==> config.mk <==
export PLATFORM = ihp-sg13g2
export DESIGN_NAME = lbus_master_flat
export DESIGN_NICKNAME = d
export VERILOG_FILES = /design/src/rtl/lbus_master_if.sv /design/src/rtl/lbus_master.sv /design/src/flat_wrapper.sv
export SDC_FILE = /design/constraint.sdc
export NUM_CORES = 1
export LEC_CHECK = 0
export CELL_PAD_IN_SITES_DETAIL_PLACEMENT = 0
export CELL_PAD_IN_SITES_GLOBAL_PLACEMENT = 1
export CORE_MARGIN = 18
export CORE_UTILIZATION = 45
export CTS_BUF_LIST = sg13g2_buf_4 sg13g2_buf_8
export DETAILED_ROUTE_END_ITERATION = 10
export DONT_BUFFER_PORTS = 1
export PLACE_DENSITY_LB_ADDON = 0.08
export SYNTH_ARGS = -nofsm -noshare
export SYNTH_HDL_FRONTEND = slang
export SYNTH_SLANG_ARGS = --single-unit
==> constraint.sdc <==
create_clock -name clk -period 2.8 [get_ports clk]
set_input_delay 0.56 -clock clk [delete_from_list [all_inputs] [get_ports clk]]
set_output_delay 0.56 -clock clk [all_outputs]
set_load 0.03 [all_outputs]
==> src/rtl/lbus_master_if.sv <==
// Command, response and local-bus signal bundle for lbus_master.
// The master modport is the initiator's view; slave is the view of the
// surrounding logic (command source, response sink and bus responders).
interface lbus_master_if;
  logic        cmd_valid;
  logic        cmd_ready;
  logic        cmd_write;
  logic [7:0]  cmd_addr;
  logic [31:0] cmd_wdata;

  logic        rsp_valid;
  logic        rsp_ready;
  logic [31:0] rsp_rdata;
  logic        rsp_err;

  logic [7:0]  lb_addr;
  logic [31:0] lb_wdata;
  logic        lb_read;
  logic        lb_write;
  logic [31:0] lb_rdata;
  logic        lb_ack;

  modport master (
    input  cmd_valid, cmd_write, cmd_addr, cmd_wdata, rsp_ready, lb_rdata, lb_ack,
    output cmd_ready, rsp_valid, rsp_rdata, rsp_err,
           lb_addr, lb_wdata, lb_read, lb_write
  );

  modport slave (
    output cmd_valid, cmd_write, cmd_addr, cmd_wdata, rsp_ready, lb_rdata, lb_ack,
    input  cmd_ready, rsp_valid, rsp_rdata, rsp_err,
           lb_addr, lb_wdata, lb_read, lb_write
  );
endinterface

==> src/rtl/lbus_master.sv <==
// Local-bus initiator: turns one upstream command into a single-cycle
// read/write strobe and returns read data or a write completion.
//
//  state | meaning
//  IDLE  | cmd_ready high, waiting for a command
//  STRB  | one-cycle lb_read or lb_write strobe
//  WAIT  | counting read latency, or waiting for lb_ack / timeout
//  RSP   | response presented until rsp_ready
//
// Wait counter: in the cycle that is k cycles after the strobe, cnt_q == k.
// Fixed latency reads sample lb_rdata when cnt_q == RD_LAT. Acking
// responders get their last chance when cnt_q == TIMEOUT; an ack in that
// cycle still completes without error.
// Fixed-latency writes need no wait and go straight from STRB to RSP.
module lbus_master #(
  parameter int unsigned RD_LAT  = 2,
  parameter bit          USE_ACK = 1'b0,
  parameter int unsigned TIMEOUT = 64
) (
  input  logic          clk,
  input  logic          rst,
  lbus_master_if.master bus
);

  typedef enum logic [1:0] {
    IDLE = 2'd0,
    STRB = 2'd1,
    WAIT = 2'd2,
    RSP  = 2'd3
  } state_e;

  localparam logic [7:0] RD_LAT_C  = 8'(RD_LAT);
  localparam logic [7:0] TIMEOUT_C = 8'(TIMEOUT);

  state_e      state_q, state_d;
  logic        init_q;
  logic        wr_q;
  logic [7:0]  addr_q;
  logic [31:0] wdata_q;
  logic [31:0] rdata_q;
  logic        err_q;
  logic [7:0]  cnt_q;

  logic        accept_c;
  logic        capture_c;
  logic        timeout_c;

  // init_q keeps cmd_ready low until the first clock after reset release
  assign accept_c = (state_q == IDLE) && init_q && bus.cmd_valid;

  // State register
  always_ff @(posedge clk or posedge rst) begin
    if (rst) state_q <= IDLE;
    else     state_q <= state_d;
  end

  // Next-state logic plus the capture/timeout decisions made on the way out of STRB/WAIT
  always_comb begin
    state_d   = state_q;
    capture_c = 1'b0;
    timeout_c = 1'b0;
    case (state_q)
      IDLE: begin
        if (accept_c) state_d = STRB;
      end
      STRB: begin
        if (USE_ACK) begin
          if (bus.lb_ack) begin
            capture_c = !wr_q;
            state_d   = RSP;
          end else begin
            state_d = WAIT;
          end
        end else begin
          state_d = wr_q ? RSP : WAIT;
        end
      end
      WAIT: begin
        if (USE_ACK) begin
          if (bus.lb_ack) begin
            capture_c = !wr_q;
            state_d   = RSP;
          end else if (cnt_q == TIMEOUT_C) begin
            timeout_c = 1'b1;
            state_d   = RSP;
          end
        end else if (cnt_q == RD_LAT_C) begin
          capture_c = !wr_q;
          state_d   = RSP;
        end
      end
      RSP: begin
        if (bus.rsp_ready) state_d = IDLE;
      end
      default: state_d = IDLE;
    endcase
  end

  // Outputs decoded from state; strobes exist only in STRB
  always_comb begin
    bus.cmd_ready = (state_q == IDLE) && init_q;
    bus.lb_read   = (state_q == STRB) && !wr_q;
    bus.lb_write  = (state_q == STRB) && wr_q;
    bus.lb_addr   = addr_q;
    bus.lb_wdata  = wdata_q;
    bus.rsp_valid = (state_q == RSP);
    bus.rsp_rdata = rdata_q;
    bus.rsp_err   = err_q;
  end

  // Command latch, wait counter and response capture
  always_ff @(posedge clk or posedge rst) begin
    if (rst) begin
      init_q  <= 1'b0;
      wr_q    <= 1'b0;
      addr_q  <= 8'h00;
      wdata_q <= 32'h0;
      rdata_q <= 32'h0;
      err_q   <= 1'b0;
      cnt_q   <= 8'h00;
    end else begin
      init_q <= 1'b1;
      if (accept_c) begin
        wr_q    <= bus.cmd_write;
        addr_q  <= bus.cmd_addr;
        wdata_q <= bus.cmd_write ? bus.cmd_wdata : 32'h0;
        rdata_q <= 32'h0;
        err_q   <= 1'b0;
      end
      if (state_q == STRB)      cnt_q <= 8'd1;
      else if (state_q == WAIT) cnt_q <= cnt_q + 8'd1;
      if (capture_c) rdata_q <= bus.lb_rdata;
      if (timeout_c) err_q   <= 1'b1;
    end
  end

endmodule
==> src/flat_wrapper.sv <==
// flat-port wrapper written by rule: the top's interface ports become plain ports
module lbus_master_flat 
#(
  parameter int unsigned RD_LAT  = 2,
  parameter bit          USE_ACK = 1'b0,
  parameter int unsigned TIMEOUT = 64
)
  (clk, rst, bus_cmd_valid, bus_cmd_write, bus_cmd_addr, bus_cmd_wdata, bus_rsp_ready, bus_lb_rdata, bus_lb_ack, bus_cmd_ready, bus_rsp_valid, bus_rsp_rdata, bus_rsp_err, bus_lb_addr, bus_lb_wdata, bus_lb_read, bus_lb_write);
  lbus_master_if bus_i ();
  input  logic clk;
  input  logic rst;
  input wire logic [$bits(bus_i.cmd_valid)-1:0] bus_cmd_valid;
  input wire logic [$bits(bus_i.cmd_write)-1:0] bus_cmd_write;
  input wire logic [$bits(bus_i.cmd_addr)-1:0] bus_cmd_addr;
  input wire logic [$bits(bus_i.cmd_wdata)-1:0] bus_cmd_wdata;
  input wire logic [$bits(bus_i.rsp_ready)-1:0] bus_rsp_ready;
  input wire logic [$bits(bus_i.lb_rdata)-1:0] bus_lb_rdata;
  input wire logic [$bits(bus_i.lb_ack)-1:0] bus_lb_ack;
  output wire logic [$bits(bus_i.cmd_ready)-1:0] bus_cmd_ready;
  output wire logic [$bits(bus_i.rsp_valid)-1:0] bus_rsp_valid;
  output wire logic [$bits(bus_i.rsp_rdata)-1:0] bus_rsp_rdata;
  output wire logic [$bits(bus_i.rsp_err)-1:0] bus_rsp_err;
  output wire logic [$bits(bus_i.lb_addr)-1:0] bus_lb_addr;
  output wire logic [$bits(bus_i.lb_wdata)-1:0] bus_lb_wdata;
  output wire logic [$bits(bus_i.lb_read)-1:0] bus_lb_read;
  output wire logic [$bits(bus_i.lb_write)-1:0] bus_lb_write;
  assign bus_i.cmd_valid = bus_cmd_valid;
  assign bus_i.cmd_write = bus_cmd_write;
  assign bus_i.cmd_addr = bus_cmd_addr;
  assign bus_i.cmd_wdata = bus_cmd_wdata;
  assign bus_i.rsp_ready = bus_rsp_ready;
  assign bus_i.lb_rdata = bus_lb_rdata;
  assign bus_i.lb_ack = bus_lb_ack;
  assign bus_cmd_ready = bus_i.cmd_ready;
  assign bus_rsp_valid = bus_i.rsp_valid;
  assign bus_rsp_rdata = bus_i.rsp_rdata;
  assign bus_rsp_err = bus_i.rsp_err;
  assign bus_lb_addr = bus_i.lb_addr;
  assign bus_lb_wdata = bus_i.lb_wdata;
  assign bus_lb_read = bus_i.lb_read;
  assign bus_lb_write = bus_i.lb_write;
  lbus_master #(.RD_LAT(RD_LAT), .USE_ACK(USE_ACK), .TIMEOUT(TIMEOUT)) u_core (.clk(clk), .rst(rst), .bus(bus_i));
endmodule
==> results of run 1 <==
## Yosys cell counts
| cell | instances | area, um^2 |
|---|---|---|
| a21oi_1 | 5 | 45.4 |
| and2_1 | 38 | 345 |
| and3_1 | 1 | 12.7 |
| buf_1 | 19 | 138 |
| buf_8 | 3 | 70.8 |
| dfrbpq_1 | 84 | 4120 |
| inv_1 | 8 | 43.5 |
| mux2_1 | 41 | 744 |
| mux2_2 | 3 | 59.9 |
| mux4_1 | 1 | 38.1 |
| nand2_1 | 69 | 501 |
| nand2_2 | 1 | 10.9 |
| nand2b_1 | 6 | 54.4 |
| nand3_1 | 1 | 9.07 |
| nand3b_1 | 1 | 12.7 |
| nand4_1 | 2 | 21.8 |
| nor2_1 | 3 | 21.8 |
| nor2b_1 | 2 | 18.1 |
| nor3_1 | 4 | 36.3 |
| nor4_2 | 2 | 43.5 |
| o21ai_1 | 37 | 336 |
| or4_1 | 1 | 14.5 |
| tiehi | 1 | 7.26 |
| tielo | 1 | 7.26 |
| xor2_1 | 1 | 14.5 |
## flip-flops by register name (all words and copies together), names as in the netlist
name                  cells
u_core.bus.lb_wdata      32
u_core.init_q             1
u_core.bus.lb_addr        8
u_core.state_q            2
u_core.wr_q               1
u_core.cnt_q              8
u_core.bus.rsp_rdata     32
## kinds of logic after synthesis
family	after synthesis	synth area share, %
compound gates	42	5.67
xor+xnor	1	0.216
buf+inv	30	3.75
flops	84	61.2
mux	45	12.5
other cells	2	0.216
simple gates	131	16.4
## through the flow
step / std cells / util (%)
2_1_floorplan: 335 / -
3_3_place_gp: 350 / 46.0
3_5_place_dp: 350 / 46.0
4_1_cts: 379 / 49.1
5_1_grt: 379 / 49.1
6_report: 379 / 49.1
## critical path, delay by kind of cell (launching register included)
| family | cells | cell delay, ns |
|---|---|---|
| buffers and inverters | 1 | 0.16 |
| flip-flops | 1 | 0.24 |
| AND/OR/NAND/NOR | 2 | 0.51 |
## routing by layer
metal	GRT usage (%)	vias up	wire length [um]
Metal4	0	0	15
Metal1	-	1249	-
Metal3	11.8	6	5940
Metal5	0	-	0
Metal2	16.9	1079	6710
## power groups by stage
stage / logic, mW / clock network (mW) / registers (mW)
floorplan: 0.520 / 0 / 2.90
detailed placement: 0.588 / 0 / 3.03
global placement: 0.565 / 0 / 3.03
finish: 0.579 / 0.760 / 3.00
CTS: 0.584 / 0.778 / 3.02
global route: 0.654 / 0.832 / 3.05
## area by class of cell
cell class              instances  area (um^2)
flip-flops and latches         84         4120
fillers                       847         7500
multi-input cells             219         2340
repair buffers                 37          276
tie cells                       2         14.5
inverters                       8         43.5
clock buffers                  17          392
clock inverters                12         65.3
## path summary, 6_finish.rpt
path / cells after the start / endpoint
worst max register to register: 6 / u_core.bus.rsp_rdata[4]
max in group asynchronous: 4 / u_core.state_q[1]
worst min-delay path: 1 / u_core.state_q[1]
worst min register to register: 2 / u_core.cnt_q[1]
min in group asynchronous: 1 / u_core.bus.rsp_rdata[4]
worst max-delay path: 3 / bus_lb_read
==> summary.txt, run 1 <==
Run status
  • Run status: finished with violations
  • Failing checks: fanout limit

Power and ir drop
  • Combinational group share of total power: 13.4%
  • Cell Pwr Density: around 600 mW/mm^2
  • Sw Share: 28.4%
  • Sw power: 1.23 mW
  • Clk network pwr share: 17.5%
  • P_leak: between 500 and 600 nW
  • Total power: 4.33 mW
  • Seq pwr share: 69.1%
  • Worst VDD drop: around 0.0055 V
  • P_int: 3.10 mW

Floorplanning
  • Ports: 155
  • Core Area: ~0.015 mm^2
  • Row cnt: 32
  • Starting density of the core: 45.6%
  • Die span in y: approximately 160 um
  • Tap cells: 0
  • Die width: between 150 and 200 um
  • Die ar.: 0.0250 mm^2

Critical path
  • Critical R2R Launch: u_core.cnt_q[4]
  • Critical path's slowest cell: nor2_1
  • CP startpoint kind: flip-flop
  • CP required: 2.24 ns
  • Kind of critical path: reg2out
  • Arrival time worst endpoint: around 1.2 ns
  • CP Cell Sequence: buf_1, nand2b_1, nor2_1
  • Worst Setup End Kind: output pin
  • Crit path max fanout: 8
  • Crit path largest cell delay: 0.30 ns
  • Crit. Startpoint: u_core.state_q[1]
  • R2r setup slk: 1.27 ns

Placed design
  • Pre-CTS WS: 1.13 ns
  • Port Buf Inserts: 0
  • GP Congestion: 0.544
  • Dpl hpwl: 10100 um
  • Post-DP Area: 0.00679 mm^2

Yosys
  • Avg Cell Area, Syn: 20.1 um^2
  • Syn nets: roughly 410
  • Post-Synthesis Cells: 335
  • Seq/Total Area, Yosys: 61.2%
  • Post-synthesis instance area: 0.00672 mm^2
  • Synthesis warning total: 1
  • Synth unique cells: 25
  • Yosys reg bits: 84

Timing
  • Endpoints failing setup: 0
  • Rel. slew slack: 87.9%
  • Min Tclk post-route: 1.80 ns
  • Final worst-path setup slack: 0.998 ns
  • Slew Viols, Final: 0
  • Worst Skew: 0.00864 ns
  • Worst slew pin tran: about 0.30 ns
  • Setup TNS: 0 ns
  • RSZ-0062 raised after global routing: false
  • Fmax: 555 MHz
  • Hold Fails Final Rpt: 0
  • Hold Slack: 0.294 ns
  • Fin crit share: about 64%
  • Max-fanout violation count: 1

CTS
  • Post-CTS setup buffers: 0
  • CTS clk-pin slew, worst paths: about 0.03 ns
  • H-tree depth: 4
  • Post_cts resized: 0
  • CTS max path bufs: 2
  • CTS Sinks: 84
  • CTS buffer count: 17
  • Hold-fix buffers, CTS: 0
  • CTS tree: built
  • Later-pin clock latency in the skew report: 0.34 ns
  • CTS Root Cell: buf_4

Drt
  • 1st-iter DRT viols: just over 80
  • WL per Instance: 33.4 um
  • DR DRC count: 0
  • DR pass1 iterations: 4
  • Total number of vias: 2334
  • Drt total wl: 12700 um
  • DRT antenna net count: 0
  • Via-to-Cell Ratio: between 6 and 7

Final layout
  • Ant diodes: 0
  • Final instance area: around 0.0072 mm^2
  • Commonest non-fill, non-tap cell in the layout: dfrbpq_1
  • Fraction of layout cells with a size suffix above 1: 6.33%
  • Most frequent cells in the layout: dfrbpq_1, nand2_1, mux2_1
  • P&R area growth vs syn: 7.80%
  • Nets: roughly 450

Global routing
  • Largest net degree at the start of global routing: 34
  • Vias in the first global route: approximately 2500
  • Initial antenna violation count: 0
  • All-Layer GR Usage: 7.03%
  • Total gr overflow: 0
  • First-pass GRT wire length: 18700 um

Worst hold path
  • Min-Delay Path Class: in2reg
  • Min-delay src: bus_rsp_ready

Job
  • MaxCap Viol Count: 0
(Power assumes the default switching activity.)
==> run 2, diff against run 1 <==
clock period = 1.7 ns   (was 2.8 ns; I/O delays follow)
==> summary.txt, run 2 (same netlist as run 1, synthesis figures left out) <==
Run status
  • Run status: finished with violations
  • Failing checks: fanout limit

Critical path
  • CP startpoint kind: flip-flop
  • Kind of critical path: reg2out
  • Worst Setup End Kind: output pin
  • Critical R2R Capture: u_core.bus.rsp_rdata[29]
  • R2r setup slk: 0.35 ns (-0.92 ns)
  • Critical R2R Launch: u_core.cnt_q[4]
  • R2R cell count: 5 (-1)
  • CP required: 1.36 ns (-0.88 ns)
  • Arrival time worst endpoint: 1.19 ns (-0.05 ns)
  • Crit path max fanout: 6 (-2)

Floorplanning
  • Ports: 155 (unchanged)
  • Die width: 158 um (unchanged)
  • Tap cells: 0 (unchanged)
  • Die ar.: 0.0250 mm^2 (unchanged)
  • Core Area: 0.0147 mm^2 (unchanged)
  • Die span in y: 158 um (unchanged)
  • Row cnt: 32 (unchanged)
  • Starting density of the core: 45.6% (unchanged)

Global routing
  • Total gr overflow: 0 (unchanged)
  • First-pass GRT wire length: 19000 um (+1.3%)
  • Vias in the first global route: 2583 (+3.4%)
  • Initial antenna violation count: 0 (unchanged)
  • Largest net degree at the start of global routing: 34 (unchanged)
  • All-Layer GR Usage: 7.11% (+0.085 points)

Power and ir drop
  • Sw Share: 28.3% (-0.041 points)
  • Cell Pwr Density: 980 mW/mm^2 (+64%)
  • Sw power: 2.03 mW (+65%)
  • Clk network pwr share: 17.6% (about the same)
  • Worst VDD drop: 0.0233 V (+330%)
  • Combinational group share of total power: 13.7% (+0.3 points)
  • P_leak: 506 nW (-0.24%)
  • P_int: 5.12 mW (+65%)
  • Seq pwr share: 68.7% (-0.4 points)

Final layout
  • # fillers: 839 (-0.94%)
  • Most frequent cells in the layout: dfrbpq_1, nand2_1, mux2_1
  • Nets: 453 (+1.3%)
  • Fraction of layout cells with a size suffix above 1: 7.27% (+0.94 points)
  • P&R area growth vs syn: 8.48%
  • Commonest non-fill, non-tap cell in the layout: dfrbpq_1
  • Post-route non-filler standard cell count: 385 (+1.6%)
  • Ant diodes: 0 (unchanged)

Timing
  • Hold Slack: 0.0884 ns (-0.206 ns)
  • Worst slew pin tran: 0.294 ns (-0.00849 ns)
  • Slew Viols, Final: 0 (unchanged)
  • Setup TNS: 0 ns (unchanged)
  • Fin crit share: between 80% and 90%
  • RSZ-0062 raised after global routing: false
  • Min Tclk post-route: 1.53 ns
  • Rel. slew slack: 88.3% (+0.34 points)
  • Max-fanout violation count: 1 (unchanged)
  • Hold Fails Final Rpt: 0 (unchanged)
  • Fmax: between 600 and 700 MHz
  • Endpoints failing setup: 0 (unchanged)
  • Worst Skew: 0.00337 ns (-0.00527 ns)

Worst hold path
  • Worst Hold Path EP: u_core.state_q[1]
  • Hold Path Depth: 1 (unchanged)
  • Min-Delay Path Class: in2reg
  • Min-delay src: bus_rsp_ready

Placed design
  • Dpl hpwl: 10100 um (+0.11%)
  • GP Congestion: 0.566 (+3.9%)
  • Placed cell count: 356 (+1.7%)
  • Port Buf Inserts: 0 (unchanged)

CTS
  • CTS clk-pin slew, worst paths: 0.04 ns (about the same)
  • H-tree depth: 4 (unchanged)
  • Post_cts resized: 0 (unchanged)
  • CTS Root Cell: buf_4
  • CTS tree: built
  • CTS max path bufs: 2 (unchanged)
  • CTS buffer count: 17 (unchanged)
  • Hold-fix buffers, CTS: 0 (unchanged)
  • CTS Sinks: 84 (unchanged)
  • Post-CTS setup buffers: 0 (unchanged)
  • Later-pin clock latency in the skew report: 0.33 ns (about the same)

Drt
  • Drt total wl: 12700 um (+0.61%)
  • DRT antenna net count: 0 (unchanged)
  • DR DRC count: 0 (unchanged)
  • Via-to-Cell Ratio: 6.07 (-1.4%)
  • DR pass1 iterations: 4 (unchanged)
  • WL per Instance: 33.1 um (-0.96%)
  • 1st-iter DRT viols: 135 (+63%)
  • Total number of vias: 2338 (+0.17%)

Job
  • MaxCap Viol Count: 0 (unchanged)
## run 2: cell count changes in the layout (fill, tap and decap cells not counted), sizes merged
cell	previous run	this run
buf	54	60
## run 2: critical path: stages, from the launching register on
cell and delay [ns]:
dfrbpq_1 0.22, buf_1 0.16, nand2b_1 0.19, nor2_1 0.29
## run 2: cell type report
type | count | area (um^2) | area share, %
clock buffer | 17 | 392 | 5.38
clock inverter | 12 | 65.3 | 0.896
inverter | 8 | 45.4 | 0.622
multi-input combinational | 219 | 2340 | 32.1
sequential | 84 | 4120 | 56.4
tie | 2 | 14.5 | 0.199
timing repair buffer | 43 | 319 | 4.38
## run 2: metal layers
metal	global-route usage, %	wire length, um	vias to the layer above
Metal1	-	-	1267
Metal2	17.3	6650	1058
Metal3	11.7	6010	13
Metal4	0	80	0
Metal5	0	0	-
## run 2: power groups by stage
stage / Clock (mW) / Sequential, mW / Combinational [mW]
4_1_cts: 1.29 / 4.95 / 0.987
6_report: 1.26 / 4.91 / 0.980
2_1_floorplan: 0 / 4.77 / 0.857
5_1_grt: 1.37 / 5.01 / 1.11
3_5_place_dp: 0 / 4.98 / 0.984
3_3_place_gp: 0 / 4.98 / 0.959
## run 2: worst max path at each step
stage                                  from                  endpoint  slack [ns]  depth (start not counted)
final                     u_core.state_q[0]               bus_lb_read        0.17                          3
after global routing      u_core.state_q[0]               bus_lb_read        0.03                          3
after CTS                 u_core.state_q[0]               bus_lb_read        0.13                          3
after detailed placement    u_core.cnt_q[4]  u_core.bus.rsp_rdata[29]        0.33                          5
after global placement      u_core.cnt_q[4]  u_core.bus.rsp_rdata[29]        0.32                          5
after floorplan                         rst     u_core.bus.lb_addr[0]        0.42                          1
## run 2: through the flow
stage	utilization (%)	setup WS (ns)	area (um^2)	total power, mW
4_1_cts	49.4	0.126	7290	7.23
6_report	49.4	0.170	7290	7.15
2_1_floorplan	-	0.420	6720	5.63
5_1_grt	49.4	0.0329	7290	7.49
3_3_place_gp	46.3	0.323	6830	5.94
3_5_place_dp	46.3	0.330	6830	5.96
